$ cat src/rtl/shift_right_seq.sv
// shift_right_seq: multi-cycle 32-bit SRL/SRA unit, one log stage per clock.
// Ports: clk, reset, start, dataA, dataB, Signal -> dataOut, busy, done.
module shift_right_seq #(
  parameter logic [5:0] SRL = 6'b000010,
  parameter logic [5:0] SRA = 6'b000011
) (
  input  logic        clk,
  input  logic        reset,
  input  logic        start,
  input  logic [31:0] dataA,
  input  logic [31:0] dataB,
  input  logic [5:0]  Signal,
  output logic [31:0] dataOut,
  output logic        busy,
  output logic        done
);

  typedef enum logic [1:0] {
    IDLE,
    SHIFT,
    DONE
  } state_t;

  state_t      state;
  state_t      state_n;
  logic [2:0]  cnt;
  logic [31:0] acc;
  logic [31:0] a_q;
  logic [31:0] b_q;
  logic [5:0]  sig_q;

  logic        accept;
  logic        is_srl;
  logic        is_sra;
  logic        fill;
  logic        oor;
  logic [31:0] stage;
  logic [31:0] result;

  assign accept = start && (state != SHIFT);
  assign is_srl = (sig_q == SRL);
  assign is_sra = (sig_q == SRA);
  assign fill   = is_sra & a_q[31];
  assign oor    = |b_q[31:5];
  assign busy   = (state == SHIFT);

  always_comb begin
    stage = acc;
    case (cnt)
      3'd0: if (b_q[4]) stage = {{16{fill}}, acc[31:16]};
      3'd1: if (b_q[3]) stage = {{8{fill}}, acc[31:8]};
      3'd2: if (b_q[2]) stage = {{4{fill}}, acc[31:4]};
      3'd3: if (b_q[1]) stage = {{2{fill}}, acc[31:2]};
      3'd4: if (b_q[0]) stage = {fill, acc[31:1]};
      default: stage = acc;
    endcase
  end

  // Unknown codes pass the operand through; range check
  // overrides the staged value for amounts above 31.
  always_comb begin
    result = stage;
    unique case (1'b1)
      !(is_srl || is_sra): result = a_q;
      oor:                 result = {32{fill}};
      default:             result = stage;
    endcase
  end

  always_ff @(posedge clk) begin
    if (reset) state <= IDLE;
    else       state <= state_n;
  end

  always_comb begin
    state_n = state;
    case (state)
      IDLE:    if (start) state_n = SHIFT;
      SHIFT:   if (cnt == 3'd4) state_n = DONE;
      DONE:    state_n = start ? SHIFT : IDLE;
      default: state_n = IDLE;
    endcase
  end

  always_ff @(posedge clk) begin
    if (reset) begin
      cnt     <= 3'd0;
      acc     <= 32'd0;
      a_q     <= 32'd0;
      b_q     <= 32'd0;
      sig_q   <= 6'd0;
      dataOut <= 32'd0;
      done    <= 1'b0;
    end else begin
      done <= 1'b0;
      if (accept) begin
        acc   <= dataA;
        a_q   <= dataA;
        b_q   <= dataB;
        sig_q <= Signal;
        cnt   <= 3'd0;
      end else if (state == SHIFT) begin
        acc <= stage;
        cnt <= cnt + 3'd1;
        if (cnt == 3'd4) begin
          dataOut <= result;
          done    <= 1'b1;
        end
      end
    end
  end

endmodule

$ cat config.mk
export PLATFORM = ihp-sg13g2
export DESIGN_NAME = shift_right_seq
export DESIGN_NICKNAME = d
export VERILOG_FILES = /design/src/rtl/shift_right_seq.sv
export SDC_FILE = /design/constraint.sdc
export NUM_CORES = 1
export LEC_CHECK = 0
export BUFFER_PORTS_ARGS = -buffer_cell sg13g2_buf_2
export CORE_MARGIN = 24
export CORE_UTILIZATION = 64
export CTS_BUF_LIST = sg13g2_buf_4
export DETAILED_ROUTE_END_ITERATION = 6
export PLACE_DENSITY = 0.89
export SYNTH_ARGS = -nofsm -noshare
export SYNTH_HDL_FRONTEND = slang
export SYNTH_SLANG_ARGS = --single-unit
$ cat constraint.sdc
create_clock -name clk -period 1.9 [get_ports clk]
set_input_delay 0.57 -clock clk [delete_from_list [all_inputs] [get_ports clk]]
set_output_delay 0.57 -clock clk [all_outputs]
set_load 0.02 [all_outputs]
==> results of run 1 <==
==> area by class of cell <==
| cell class | count | area (um2) | share of cell area |
|---|---|---|---|
| inverters | 39 | 216 | 0.0126 |
| tie cells | 140 | 1020 | 0.0591 |
| flip-flops and latches | 140 | 6860 | 0.399 |
| repair buffers | 240 | 2030 | 0.118 |
| multi-input cells | 655 | 6300 | 0.366 |
| clock inverters | 12 | 65.3 | 0.00380 |
| clock buffers | 49 | 711 | 0.0414 |
==> logic make-up after synthesis <==
family / share of synthesized area
multiplexers: 0.00374
flip-flops: 0.471
AND/OR/NAND/NOR: 0.215
AO/OA/AOI/OAI: 0.214
other: 0.000499
buffers and inverters: 0.0957
==> flip-flops by register name (all words and copies together), names as in the netlist <==
register / flops
b_q: 32
sig_q: 6
state: 2
acc: 32
done: 1
cnt: 3
dataOut: 32
a_q: 32
==> cell usage in the layout (no fill, tap or decap), types with 2 or more instances in the layout <==
cell type | Yosys | final
a221oi_1 | 63 | 63
a22oi_1 | 47 | 47
buf_2 | 13 | 118
nand3_1 | 54 | 54
nand2_1 | 194 | 194
nor2b_1 | 6 | 6
nand2b_1 | 12 | 12
a21oi_1 | 116 | 116
nor2_2 | 2 | 2
nor3_1 | 7 | 7
or2_1 | 4 | 4
or3_1 | 2 | 2
nor3_2 | 3 | 3
nand4_1 | 21 | 21
and2_1 | 22 | 22
inv_2 | 1 | 2
a21oi_2 | 22 | 22
nor4_2 | 5 | 5
o21ai_1 | 30 | 30
tiehi | 1 | 140
dfrbpq_1 | 140 | 140
a21o_1 | 4 | 4
buf_1 | 61 | 117
mux2_1 | 3 | 3
nor2_1 | 26 | 26
buf_8 | 20 | 4
nand3b_1 | 3 | 3
buf_4 | 7 | 50
nor4_1 | 5 | 5
inv_1 | 38 | 49
==> path summary, 6_finish.rpt <==
path	startpoint	endpoint	slack (ns)	cells after the start
max	state[0]	busy	0.12	4
min	b_q[17]	b_q[17]	0.30	2
max reg2reg	cnt[1]	dataOut[4]	0.13	9
min reg2reg	b_q[17]	b_q[17]	0.30	2
==> per-stage QoR <==
step | setup WS [ns] | hold WS, ns
floorplan | 0.599 | 0.275
global placement | 0.279 | 0.285
detailed placement | 0.200 | 0.291
CTS | 0.0215 | 0.301
global route | 0.0102 | 0.293
finish | 0.123 | 0.300
==> metal layers <==
| layer | vias to the layer above | part of all wire | global-route usage |
|---|---|---|---|
| Metal3 | 400 | 0.42 | 0.160 |
| Metal4 | 11 | 0.070 | 0.00800 |
| Metal1 | 3955 | - | - |
| Metal2 | 3498 | 0.51 | 0.283 |
| Metal5 | - | 0.0043 | 0.00116 |
==> worst max-delay path: stages, from the launching register on <==
cell and delay [ns]:
dfrbpq_1 0.19, nand2b_1 0.19, inv_2 0.14, buf_2 0.17, buf_2 0.13
==> where the power goes <==
group / internal (mW) / switching [mW] / total (mW)
clock: 0.959 / 0.803 / 1.76
sequential: 4.16 / 0.102 / 4.26
combinational: 0.211 / 0.349 / 0.560
total: 5.33 / 1.25 / 6.58
==> what timing repair did <==
item	CTS	global route
hold buffers	0	0
gates resized for setup	0	1
setup endpoints to repair	0	1
hold endpoints to repair	0	0
==> flow_summary.html, run 1 <==
<table>
<tr><th>Metric</th><th>Value</th></tr>
<tr><th colspan="2">Synthesis</th></tr>
<tr><td>Gate count after technology mapping</td><td>937</td></tr>
<tr><td>Most common cell in the synthesized netlist</td><td>nand2_1</td></tr>
<tr><td>Flip-flop cell with the highest count after synthesis</td><td>dfrbpq_1</td></tr>
<tr><td>Yosys top cell area share</td><td>0.471</td></tr>
<tr><td>Average size of a mapped cell</td><td>15.5 um2</td></tr>
<tr><td>Most area-consuming cells after synthesis</td><td>dfrbpq_1, nand2_1, a21oi_1</td></tr>
<tr><td>Largest area contributor in the netlist</td><td>dfrbpq_1</td></tr>
<tr><td>Top cells by instance count after synthesis</td><td>nand2_1, dfrbpq_1, a21oi_1</td></tr>
<tr><td>Warning count from the yosys run</td><td>1</td></tr>
<tr><td>Synthesis-stage register bit count</td><td>140</td></tr>
<tr><td>Synth unique cells</td><td>35</td></tr>
<tr><td>Sequential share of the synthesized area</td><td>0.471</td></tr>
<tr><td>Post-synth design cell area</td><td>0.0146 mm2</td></tr>
<tr><th colspan="2">Drt</th></tr>
<tr><td>Routed wirelength normalized by instance count</td><td>25.3 um</td></tr>
<tr><td>Number of optimization iterations in the first detailed-route pass</td><td>5</td></tr>
<tr><td>Metal2 routed wirelength after detailed routing</td><td>16.4 mm</td></tr>
<tr><td>Metal3 Routed Length</td><td>13.5 mm</td></tr>
<tr><td>Number of nets with antenna violations after routing</td><td>0</td></tr>
<tr><td>Routed length on Metal4</td><td>~2.3 mm</td></tr>
<tr><td>Iteration-0 DRC count of the detailed router</td><td>roughly 480</td></tr>
<tr><td>Vias per cell</td><td>6.17</td></tr>
<tr><td>Total length of routed wires</td><td>32.3 mm</td></tr>
<tr><td>Drt drc</td><td>0</td></tr>
<tr><td>DR vias</td><td>7864</td></tr>
<tr><th colspan="2">Power</th></tr>
<tr><td>VDD IR max</td><td>0.00551 V</td></tr>
<tr><td>Total power draw</td><td>6.58 mW</td></tr>
<tr><td>Leakage</td><td>401 nW</td></tr>
<tr><td>Power per unit of standard cell area</td><td>383 mW/mm2</td></tr>
<tr><th colspan="2">Global route</th></tr>
<tr><td>Vias in the first global route</td><td>approximately 8000</td></tr>
<tr><td>Global router's overall resource usage</td><td>0.109</td></tr>
<tr><td>Leftover overflow at the end of global routing</td><td>0</td></tr>
<tr><td>Number of antenna violations at the first check in global routing</td><td>0</td></tr>
<tr><td>Global-route wire length before repair</td><td>50.8 mm</td></tr>
<tr><td>Largest net degree at the start of global routing</td><td>17</td></tr>
<tr><th colspan="2">CTS</th></tr>
<tr><td>Clock tree root buffer cell</td><td>buf_4</td></tr>
<tr><td>CTS sink count</td><td>140</td></tr>
<tr><td>H-tree Lvls</td><td>5</td></tr>
<tr><td>Clock transition at the registers of the reported paths</td><td>0.04 ns</td></tr>
<tr><td>CTS Buf Count</td><td>49</td></tr>
<tr><td>CTS Buffer Depth</td><td>3</td></tr>
<tr><td>Clock tree from TritonCTS</td><td>built</td></tr>
<tr><td>Insertion delay to the later sink of the worst-skew pair</td><td>roughly 0.4 ns</td></tr>
<tr><td>Number of buffers added for setup after CTS</td><td>0</td></tr>
<tr><th colspan="2">Status</th></tr>
<tr><td>Status</td><td>complete, but fails checks</td></tr>
<tr><td>Violations in the final reports</td><td>fanout limit</td></tr>
<tr><th colspan="2">Placed design</th></tr>
<tr><td>Number of placed instances with taps included</td><td>1214</td></tr>
<tr><td>Final HPWL DP</td><td>25.6 mm</td></tr>
<tr><td>Cell Area, Placed</td><td>roughly 0.016 mm2</td></tr>
<tr><td>Final estimated routing congestion in global placement</td><td>0.515</td></tr>
<tr><td>Number of buffer cells added on primary ports</td><td>roughly 110</td></tr>
<tr><th colspan="2">Flow run</th></tr>
<tr><td>Count of max-cap constraint violations</td><td>0</td></tr>
<tr><th colspan="2">Setup path</th></tr>
<tr><td>Crit end category</td><td>output port</td></tr>
<tr><td>Critical path launch point type</td><td>flip-flop</td></tr>
<tr><td>Worst-path maximum fanout</td><td>7</td></tr>
<tr><td>Path type of the worst setup path</td><td>reg -&gt; out</td></tr>
<tr><td>Data arrival time of the critical path</td><td>1.21 ns</td></tr>
<tr><td>Worst EP required</td><td>1.33 ns</td></tr>
<tr><th colspan="2">Cells and area</th></tr>
<tr><td>Post-route design area</td><td>0.0172 mm2</td></tr>
<tr><td>Fillcell total</td><td>1010</td></tr>
<tr><td>Final Net Count</td><td>1338</td></tr>
<tr><td>Area delta synth-&gt;final</td><td>18.1%</td></tr>
<tr><td>Post-layout util</td><td>0.774</td></tr>
<tr><td>Number of diodes</td><td>0</td></tr>
<tr><td>Number of non-filler instances in the completed layout</td><td>1275</td></tr>
<tr><td>Share of cells above drive strength 1</td><td>0.165</td></tr>
<tr><th colspan="2">Die</th></tr>
<tr><td>Effective utilization at floorplan</td><td>0.655</td></tr>
<tr><td>Count of inserted tapcells</td><td>0</td></tr>
<tr><td>Horizontal extent of the die</td><td>around 200 um</td></tr>
<tr><td>Cell row count</td><td>39</td></tr>
<tr><td>Core region area</td><td>0.0222 mm2</td></tr>
<tr><td>Total Die Area</td><td>~0.040 mm2</td></tr>
<tr><td>Top Ports</td><td>107</td></tr>
<tr><td>Die Y</td><td>around 200 um</td></tr>
<tr><th colspan="2">Timing</th></tr>
<tr><td>Slew HR</td><td>0.883</td></tr>
<tr><td>Slew Limit Fails</td><td>0</td></tr>
<tr><td>Max Clock Skew</td><td>0.0138 ns</td></tr>
<tr><td>Sum of negative setup slack</td><td>0 ns</td></tr>
<tr><td>Transition at the pin with the smallest max-transition slack</td><td>0.292 ns</td></tr>
<tr><td>RSZ-0062 raised after global routing</td><td>no</td></tr>
<tr><td>Period Utilization, post-route</td><td>0.935</td></tr>
<tr><td>Final count of hold timing violations</td><td>0</td></tr>
<tr><td>Pins over their fanout limit</td><td>1</td></tr>
<tr><td>Final-report setup violation count</td><td>0</td></tr>
<tr><td>Max Freq</td><td>roughly 0.56 GHz</td></tr>
<tr><td>Clock period minus worst slack</td><td>around 1.8 ns</td></tr>
<tr><th colspan="2">Hold path</th></tr>
<tr><td>Class of the tightest hold or removal check</td><td>reg -&gt; reg</td></tr>
</table>
Power figures use the tool's default switching activity.
==> run 2: changes to the inputs <==
- CORE_UTILIZATION: 64 -> 55
- GPL_ROUTABILITY_DRIVEN: not set -> 0
- PLACE_DENSITY: 0.89 -> 0.78
- clock period: 1.9 -> 2.14 ns (I/O delays scaled with it)
==> run 2 against run 1 <==
Effect of this change: first-iteration DRC count is 8.4% lower; critical path type unchanged; highest routed layer unchanged; utilization decreased by 11 points; flip-flop and latch count is the same; design area is 0.55% lower; die area rose by 12%; clock skew decreased by 0.00078 ns; clock-buffer cell count stayed put; the flow still finishes with violations (fanout limit); wire length shrank 3.4%; register-to-register slack improved by 0.22 ns.
==> flow_summary.html, run 2 (same netlist as run 1, synthesis figures left out) <==
<table>
<tr><th>Metric</th><th>Value</th></tr>
<tr><th colspan="2">Cells and area</th></tr>
<tr><td>Area delta synth-&gt;final</td><td>17.5%</td></tr>
<tr><td>Number of diodes</td><td>0 (unchanged)</td></tr>
<tr><td>Fillcell total</td><td>1353 (+34%)</td></tr>
<tr><td>Flip-flop and latch area</td><td>0.00686 mm2 (unchanged)</td></tr>
<tr><td>Final Net Count</td><td>1331 (-0.52%)</td></tr>
<tr><td>Post-layout util</td><td>0.664 (-0.110)</td></tr>
<tr><td>Commonest cells after routing, fill and taps aside</td><td>nand2_1, dfrbpq_1, tiehi</td></tr>
<tr><td>Number of non-filler instances in the completed layout</td><td>1268 (-0.55%)</td></tr>
<tr><td>Share of cells above drive strength 1</td><td>0.159 (-0.00540)</td></tr>
<tr><td>Area taken by multi-input logic gates</td><td>0.00630 mm2 (unchanged)</td></tr>
<tr><td>Most frequent standard cell in the layout excluding fill and tap cells</td><td>nand2_1</td></tr>
<tr><th colspan="2">Global route</th></tr>
<tr><td>Vias in the first global route</td><td>7712 (-2.6%)</td></tr>
<tr><td>Global router's overall resource usage</td><td>0.0940 (-0.0153)</td></tr>
<tr><td>Leftover overflow at the end of global routing</td><td>0 (unchanged)</td></tr>
<tr><td>Largest net degree at the start of global routing</td><td>17 (unchanged)</td></tr>
<tr><td>Number of antenna violations at the first check in global routing</td><td>0 (unchanged)</td></tr>
<tr><td>Global-route wire length before repair</td><td>49.7 mm (-2.2%)</td></tr>
<tr><th colspan="2">Drt</th></tr>
<tr><td>Routed length on Metal4</td><td>1.11 mm (-51%)</td></tr>
<tr><td>Iteration-0 DRC count of the detailed router</td><td>437 (-8.4%)</td></tr>
<tr><td>Vias per cell</td><td>5.93 (-3.9%)</td></tr>
<tr><td>Routed wirelength normalized by instance count</td><td>24.6 um (-2.9%)</td></tr>
<tr><td>Metal3 Routed Length</td><td>14.4 mm (+6.0%)</td></tr>
<tr><td>Drt drc</td><td>0 (unchanged)</td></tr>
<tr><td>Number of optimization iterations in the first detailed-route pass</td><td>4 (-1)</td></tr>
<tr><td>Metal2 routed wirelength after detailed routing</td><td>15.7 mm (-3.9%)</td></tr>
<tr><td>DR vias</td><td>7514 (-4.5%)</td></tr>
<tr><td>Total length of routed wires</td><td>31.2 mm (-3.4%)</td></tr>
<tr><td>Number of nets with antenna violations after routing</td><td>0 (unchanged)</td></tr>
<tr><th colspan="2">Setup path</th></tr>
<tr><td>Termination of the worst setup path</td><td>busy</td></tr>
<tr><td>Crit end category</td><td>output port</td></tr>
<tr><td>Critical path launch point type</td><td>flip-flop</td></tr>
<tr><td>Worst-path maximum fanout</td><td>8 (+1)</td></tr>
<tr><td>Worst Reg-to-Reg Cells</td><td>8 (-1)</td></tr>
<tr><td>Data arrival time of the critical path</td><td>1.15 ns (-0.06 ns)</td></tr>
<tr><td>Worst EP required</td><td>1.50 ns (+0.17 ns)</td></tr>
<tr><td>Reg-to-reg slack, setup</td><td>0.35 ns (+0.22 ns)</td></tr>
<tr><td>Reg2Reg Capture Point</td><td>dataOut[15]</td></tr>
<tr><td>First element of the critical path</td><td>state[1]</td></tr>
<tr><td>Path type of the worst setup path</td><td>reg -&gt; out</td></tr>
<tr><td>FF-to-FF Start</td><td>cnt[0]</td></tr>
<tr><th colspan="2">Timing</th></tr>
<tr><td>RSZ-0062 raised after global routing</td><td>no</td></tr>
<tr><td>Pins over their fanout limit</td><td>1 (unchanged)</td></tr>
<tr><td>Sum of negative setup slack</td><td>0 ns (unchanged)</td></tr>
<tr><td>Slew Limit Fails</td><td>0 (unchanged)</td></tr>
<tr><td>Period Utilization, post-route</td><td>0.839</td></tr>
<tr><td>Max Clock Skew</td><td>0.0130 ns (-0.000781 ns)</td></tr>
<tr><td>Max Freq</td><td>roughly 0.56 GHz</td></tr>
<tr><td>Final-report setup violation count</td><td>0 (unchanged)</td></tr>
<tr><td>Transition at the pin with the smallest max-transition slack</td><td>0.628 ns (+0.336 ns)</td></tr>
<tr><td>Final count of hold timing violations</td><td>0 (unchanged)</td></tr>
<tr><td>Worst Slack Setup Final</td><td>0.345 ns (+0.222 ns)</td></tr>
<tr><td>Slew HR</td><td>0.750 (-0.134)</td></tr>
<tr><td>Clock period minus worst slack</td><td>around 1.8 ns</td></tr>
<tr><th colspan="2">CTS</th></tr>
<tr><td>CTS Buffer Depth</td><td>3 (unchanged)</td></tr>
<tr><td>H-tree Lvls</td><td>5 (unchanged)</td></tr>
<tr><td>Resized Gates After CTS</td><td>0 (unchanged)</td></tr>
<tr><td>Number of buffers added for setup after CTS</td><td>0 (unchanged)</td></tr>
<tr><td>Clock tree from TritonCTS</td><td>built</td></tr>
<tr><td>CTS sink count</td><td>140 (unchanged)</td></tr>
<tr><td>Number of buffers inserted for hold repair after clock tree synthesis</td><td>0 (unchanged)</td></tr>
<tr><td>Insertion delay to the later sink of the worst-skew pair</td><td>0.40 ns (about the same)</td></tr>
<tr><td>Clock transition at the registers of the reported paths</td><td>0.03 ns (about the same)</td></tr>
<tr><td>Clock tree root buffer cell</td><td>buf_4</td></tr>
<tr><td>CTS Buf Count</td><td>49 (unchanged)</td></tr>
<tr><th colspan="2">Placed design</th></tr>
<tr><td>Final HPWL DP</td><td>24.6 mm (-4.1%)</td></tr>
<tr><td>Placement Setup Slack</td><td>0.384 ns (+0.184 ns)</td></tr>
<tr><td>Number of buffer cells added on primary ports</td><td>106 (unchanged)</td></tr>
<tr><td>Number of placed instances with taps included</td><td>1207 (-0.58%)</td></tr>
<tr><th colspan="2">Status</th></tr>
<tr><td>Status</td><td>complete, but fails checks</td></tr>
<tr><td>Violations in the final reports</td><td>fanout limit</td></tr>
<tr><th colspan="2">Die</th></tr>
<tr><td>Die Y</td><td>211 um (+6.0%)</td></tr>
<tr><td>Effective utilization at floorplan</td><td>0.565 (-0.0900)</td></tr>
<tr><td>Count of inserted tapcells</td><td>0 (unchanged)</td></tr>
<tr><td>Horizontal extent of the die</td><td>211 um (+6.0%)</td></tr>
<tr><td>Top Ports</td><td>107 (unchanged)</td></tr>
<tr><td>Core region area</td><td>0.0258 mm2 (+16%)</td></tr>
<tr><td>Total Die Area</td><td>0.0444 mm2 (+12%)</td></tr>
<tr><td>Cell row count</td><td>42 (+7.7%)</td></tr>
<tr><th colspan="2">Power</th></tr>
<tr><td>Total power draw</td><td>5.81 mW (-12%)</td></tr>
<tr><td>Power per unit of standard cell area</td><td>340 mW/mm2 (-11%)</td></tr>
<tr><td>Leakage</td><td>610 nW (+52%)</td></tr>
<tr><td>VDD IR max</td><td>0.00732 V (+33%)</td></tr>
<tr><th colspan="2">Flow run</th></tr>
<tr><td>Count of max-cap constraint violations</td><td>0 (unchanged)</td></tr>
<tr><th colspan="2">Hold path</th></tr>
<tr><td>Class of the tightest hold or removal check</td><td>reg -&gt; reg</td></tr>
</table>
[run 2: worst min-delay path by stage]
stage	startpoint	end	slack, ns	cells after the start
after floorplan	sig_q[5]	sig_q[5]	0.28	2
after global placement	b_q[19]	b_q[19]	0.29	2
after detailed placement	dataOut[18]	dataOut[18]	0.29	2
after CTS	dataOut[18]	dataOut[18]	0.30	2
after global routing	a_q[26]	a_q[26]	0.31	2
final	dataOut[18]	dataOut[18]	0.30	2
[run 2: cell type report]
| type | instances | area share |
|---|---|---|
| Sequential cell | 140 | 0.401 |
| Tie cell | 140 | 0.0594 |
| Timing Repair Buffer | 233 | 0.113 |
| Inverter | 39 | 0.0125 |
| Multi-Input combinational cell | 655 | 0.368 |
| Clock inverter | 12 | 0.00382 |
| Clock buffer | 49 | 0.0416 |
[run 2: power breakdown]
group | internal, mW | total, mW | switching (mW)
clock | 0.851 | 1.55 | 0.697
sequential | 3.69 | 3.78 | 0.0901
combinational | 0.177 | 0.478 | 0.301
[run 2: critical path, cell delays in order (launching register included)]
cell	delay [ns]
dfrbpq_1	0.17
nand2b_1	0.24
inv_1	0.20
buf_2	0.16
[run 2: per-layer routing]
layer,share of wire,vias up,track usage
Metal1,-,3943,-
Metal2,0.50,3362,0.227
Metal3,0.46,207,0.154
Metal4,0.036,2,0.00324
Metal5,0.00013,-,0
[run 2: per-stage QoR]
step           instance area, um2  hold slack [ns]
2_1_floorplan               15600            0.275
3_3_place_gp                16300            0.286
6_report                    17100            0.298
3_5_place_dp                16300            0.293
4_1_cts                     17100            0.303
5_1_grt                     17100            0.312
==> run 3: changes to the inputs <==
- clock period: 2.14 -> 1.85 ns (I/O delays scaled with it)
==> run 3 against run 2 <==
Effect of this change: the run still ends with fanout limit unresolved; sequential share of layout area shrank 0.18 points; cell count grew 0.24%; global-route usage is essentially flat; register-to-register slack lost 0.14 ns; hold slack gained 0.0025 ns; critical path type unchanged; largest cell class unchanged; largest power group unchanged.
==> flow_summary.html, run 3 (same netlist as run 1, synthesis figures left out) <==
<table>
<tr><th>Metric</th><th>Value</th></tr>
<tr><th colspan="2">Setup path</th></tr>
<tr><td>Standard cell with the maximum stage delay on the critical path</td><td>nand2b_1</td></tr>
<tr><td>Reg-to-reg slack, setup</td><td>0.21 ns (-0.14 ns)</td></tr>
<tr><td>Worst-path maximum fanout</td><td>8 (unchanged)</td></tr>
<tr><td>Cell breakdown of the critical path</td><td>nand2b_1, inv_2, buf_2</td></tr>
<tr><td>FF-to-FF Start</td><td>cnt[1]</td></tr>
<tr><td>Top cell family by delay on the critical path</td><td>buffers and inverters</td></tr>
<tr><td>Crit end category</td><td>output port</td></tr>
<tr><td>Highest cell delay on the worst timing path</td><td>0.21 ns (-0.03 ns)</td></tr>
<tr><td>Worst Reg-to-Reg Cells</td><td>8 (unchanged)</td></tr>
<tr><td>Reg2Reg Capture Point</td><td>dataOut[22]</td></tr>
<tr><td>Worst EP required</td><td>1.29 ns (-0.21 ns)</td></tr>
<tr><td>Path type of the worst setup path</td><td>reg -&gt; out</td></tr>
<tr><td>Critical path launch point type</td><td>flip-flop</td></tr>
<tr><td>Data arrival time of the critical path</td><td>1.13 ns (-0.02 ns)</td></tr>
<tr><td>Number of buffers and inverters on the critical path</td><td>2 (unchanged)</td></tr>
<tr><th colspan="2">Die</th></tr>
<tr><td>Count of inserted tapcells</td><td>0 (unchanged)</td></tr>
<tr><td>Die Y</td><td>211 um (unchanged)</td></tr>
<tr><td>Effective utilization at floorplan</td><td>0.565 (unchanged)</td></tr>
<tr><td>Core region area</td><td>0.0258 mm2 (unchanged)</td></tr>
<tr><td>Horizontal extent of the die</td><td>211 um (unchanged)</td></tr>
<tr><td>Top Ports</td><td>107 (unchanged)</td></tr>
<tr><td>Total Die Area</td><td>0.0444 mm2 (unchanged)</td></tr>
<tr><td>Cell row count</td><td>42 (unchanged)</td></tr>
<tr><th colspan="2">Cells and area</th></tr>
<tr><td>Share of cells above drive strength 1</td><td>0.163 (+0.00356)</td></tr>
<tr><td>Final Net Count</td><td>1334 (+0.23%)</td></tr>
<tr><td>Area delta synth-&gt;final</td><td>18.0%</td></tr>
<tr><td>Commonest cells after routing, fill and taps aside</td><td>nand2_1, dfrbpq_1, tiehi</td></tr>
<tr><td>Number of diodes</td><td>0 (unchanged)</td></tr>
<tr><td>Post-layout util</td><td>0.667 (+0.00296)</td></tr>
<tr><td>Most frequent standard cell in the layout excluding fill and tap cells</td><td>nand2_1</td></tr>
<tr><th colspan="2">Global route</th></tr>
<tr><td>Global router's overall resource usage</td><td>0.0942 (+0.000130)</td></tr>
<tr><td>Number of antenna violations at the first check in global routing</td><td>0 (unchanged)</td></tr>
<tr><td>Leftover overflow at the end of global routing</td><td>0 (unchanged)</td></tr>
<tr><td>Vias in the first global route</td><td>7648 (-0.83%)</td></tr>
<tr><td>Global-route wire length before repair</td><td>49.8 mm (+0.20%)</td></tr>
<tr><td>Largest net degree at the start of global routing</td><td>17 (unchanged)</td></tr>
<tr><th colspan="2">Drt</th></tr>
<tr><td>Routed wirelength normalized by instance count</td><td>25.0 um (+1.5%)</td></tr>
<tr><td>Total length of routed wires</td><td>31.7 mm (+1.7%)</td></tr>
<tr><td>Number of nets with antenna violations after routing</td><td>0 (unchanged)</td></tr>
<tr><td>Vias per cell</td><td>6.01 (+1.4%)</td></tr>
<tr><td>Metal2 routed wirelength after detailed routing</td><td>15.8 mm (+0.65%)</td></tr>
<tr><td>Metal3 Routed Length</td><td>14.5 mm (+1.0%)</td></tr>
<tr><td>DR vias</td><td>7640 (+1.7%)</td></tr>
<tr><td>Number of optimization iterations in the first detailed-route pass</td><td>5 (+1)</td></tr>
<tr><td>Routed length on Metal4</td><td>1.36 mm (+23%)</td></tr>
<tr><td>Drt drc</td><td>0 (unchanged)</td></tr>
<tr><td>Iteration-0 DRC count of the detailed router</td><td>403 (-7.8%)</td></tr>
<tr><th colspan="2">Status</th></tr>
<tr><td>Violations in the final reports</td><td>fanout limit</td></tr>
<tr><td>Status</td><td>complete, but fails checks</td></tr>
<tr><th colspan="2">Power</th></tr>
<tr><td>Part of the total power dissipated in combinational logic</td><td>0.083 (about the same)</td></tr>
<tr><td>VDD IR max</td><td>0.00492 V (-33%)</td></tr>
<tr><td>Power per unit of standard cell area</td><td>393 mW/mm2 (+16%)</td></tr>
<tr><td>Power share of the clock group</td><td>0.268 (about the same)</td></tr>
<tr><td>Net Switching</td><td>1.28 mW (+18%)</td></tr>
<tr><td>Proportion of power drawn by flip-flops and latches</td><td>0.649 (-0.002)</td></tr>
<tr><td>Internal power</td><td>5.46 mW (+16%)</td></tr>
<tr><td>Switching part of the total</td><td>0.190 (+0.00236)</td></tr>
<tr><td>Leakage</td><td>608 nW (-0.28%)</td></tr>
<tr><th colspan="2">Timing</th></tr>
<tr><td>RSZ-0062 raised after global routing</td><td>no</td></tr>
<tr><td>Max Clock Skew</td><td>0.0136 ns (+0.000600 ns)</td></tr>
<tr><td>Period Utilization, post-route</td><td>0.912</td></tr>
<tr><td>Worst Slack Setup Final</td><td>0.163 ns (-0.182 ns)</td></tr>
<tr><td>Max Freq</td><td>0.593 GHz</td></tr>
<tr><td>Final-report setup violation count</td><td>0 (unchanged)</td></tr>
<tr><td>Sum of negative setup slack</td><td>0 ns (unchanged)</td></tr>
<tr><td>Transition at the pin with the smallest max-transition slack</td><td>0.505 ns (-0.123 ns)</td></tr>
<tr><td>Clock period minus worst slack</td><td>between 1.5 and 2 ns</td></tr>
<tr><td>Pins over their fanout limit</td><td>1 (unchanged)</td></tr>
<tr><td>Slew HR</td><td>0.798 (+0.0489)</td></tr>
<tr><td>Final count of hold timing violations</td><td>0 (unchanged)</td></tr>
<tr><td>Slew Limit Fails</td><td>0 (unchanged)</td></tr>
<tr><th colspan="2">Hold path</th></tr>
<tr><td>Min-Delay Startpoint</td><td>a_q[22]</td></tr>
<tr><td>Class of the tightest hold or removal check</td><td>reg -&gt; reg</td></tr>
<tr><td>Min-Delay Path Depth</td><td>2 (unchanged)</td></tr>
<tr><td>Hold Path End</td><td>a_q[22]</td></tr>
<tr><th colspan="2">CTS</th></tr>
<tr><td>Clock tree from TritonCTS</td><td>built</td></tr>
<tr><td>H-tree Lvls</td><td>5 (unchanged)</td></tr>
<tr><td>Clock transition at the registers of the reported paths</td><td>0.04 ns (about the same)</td></tr>
<tr><td>CTS Buf Count</td><td>49 (unchanged)</td></tr>
<tr><td>CTS Buffer Depth</td><td>3 (unchanged)</td></tr>
<tr><td>Clock tree root buffer cell</td><td>buf_4</td></tr>
<tr><td>CTS sink count</td><td>140 (unchanged)</td></tr>
<tr><td>Insertion delay to the later sink of the worst-skew pair</td><td>0.40 ns (about the same)</td></tr>
<tr><th colspan="2">Placed design</th></tr>
<tr><td>Placement Setup Slack</td><td>0.222 ns (-0.162 ns)</td></tr>
<tr><td>Final HPWL DP</td><td>24.9 mm (+1.4%)</td></tr>
<tr><td>Number of buffer cells added on primary ports</td><td>106 (unchanged)</td></tr>
<tr><th colspan="2">Flow run</th></tr>
<tr><td>Count of max-cap constraint violations</td><td>0 (unchanged)</td></tr>
</table>
## run 3: cell types whose count changed in the layout (fill, tap and decap cells not counted), sizes merged
cell  change
buf       +3
## run 3: repair_timing
action                     in CTS  in global routing
setup buffers                   0                  0
setup endpoints to repair       0                  1
gates resized for setup         0                  1
hold buffers                    0                  0
## run 3: worst reg2reg max path, stage delays in order, from the launching register on
cell	delay, ns
dfrbpq_1	0.27
buf_1	0.16
mux2_1	0.19
nand3b_1	0.06
a21o_1	0.22
buf_1	0.20
a221oi_1	0.13
nand2b_1	0.12
a221oi_1	0.14
## run 3: through the flow
stage | hold WS, ns | area (um2) | power (mW) | std cells
finish | 0.301 | 17200 | 6.74 | 1271
global route | 0.277 | 17200 | 7.00 | 1271
CTS | 0.300 | 17200 | 6.75 | 1271
detailed placement | 0.290 | 16400 | 4.97 | 1210
global placement | 0.286 | 16400 | 4.95 | 1210
floorplan | 0.275 | 15600 | 4.78 | 1076
## run 3: area by class of cell
cell class,instances,area (um2)
fill,1352,8580
sequential,140,6860
multi-input combinational,655,6300
timing repair buffer,236,2010
tie,140,1020
clock buffer,49,711
inverter,39,216
clock inverter,12,65.3
## run 3: layer usage
layer / global-route usage / up-vias / share of wire
Metal3: 0.154 / 257 / 0.46
Metal1: - / 3940 / -
Metal2: 0.230 / 3438 / 0.50
Metal5: 0 / - / 0.0015
Metal4: 0.000884 / 5 / 0.043
## run 3: power by group through the flow
stage,Combinational (mW),Clock [mW],Sequential (mW)
finish,0.557,1.81,4.38
global route,0.621,1.99,4.38
CTS,0.547,1.83,4.37
detailed placement,0.545,0,4.42
global placement,0.536,0,4.42
floorplan,0.420,0,4.36
## run 3: worst max-delay path by stage
| stage | start | endpoint | slack, ns | cells after the start |
|---|---|---|---|---|
| after global routing | state[0] | busy | 0.03 | 3 |
| after global placement | b_q[20] | dataOut[4] | 0.25 | 6 |
| after detailed placement | cnt[1] | dataOut[24] | 0.22 | 8 |
| final | state[0] | busy | 0.16 | 3 |
| after CTS | state[0] | busy | 0.02 | 3 |
| after floorplan | start | a_q[10] | 0.56 | 7 |
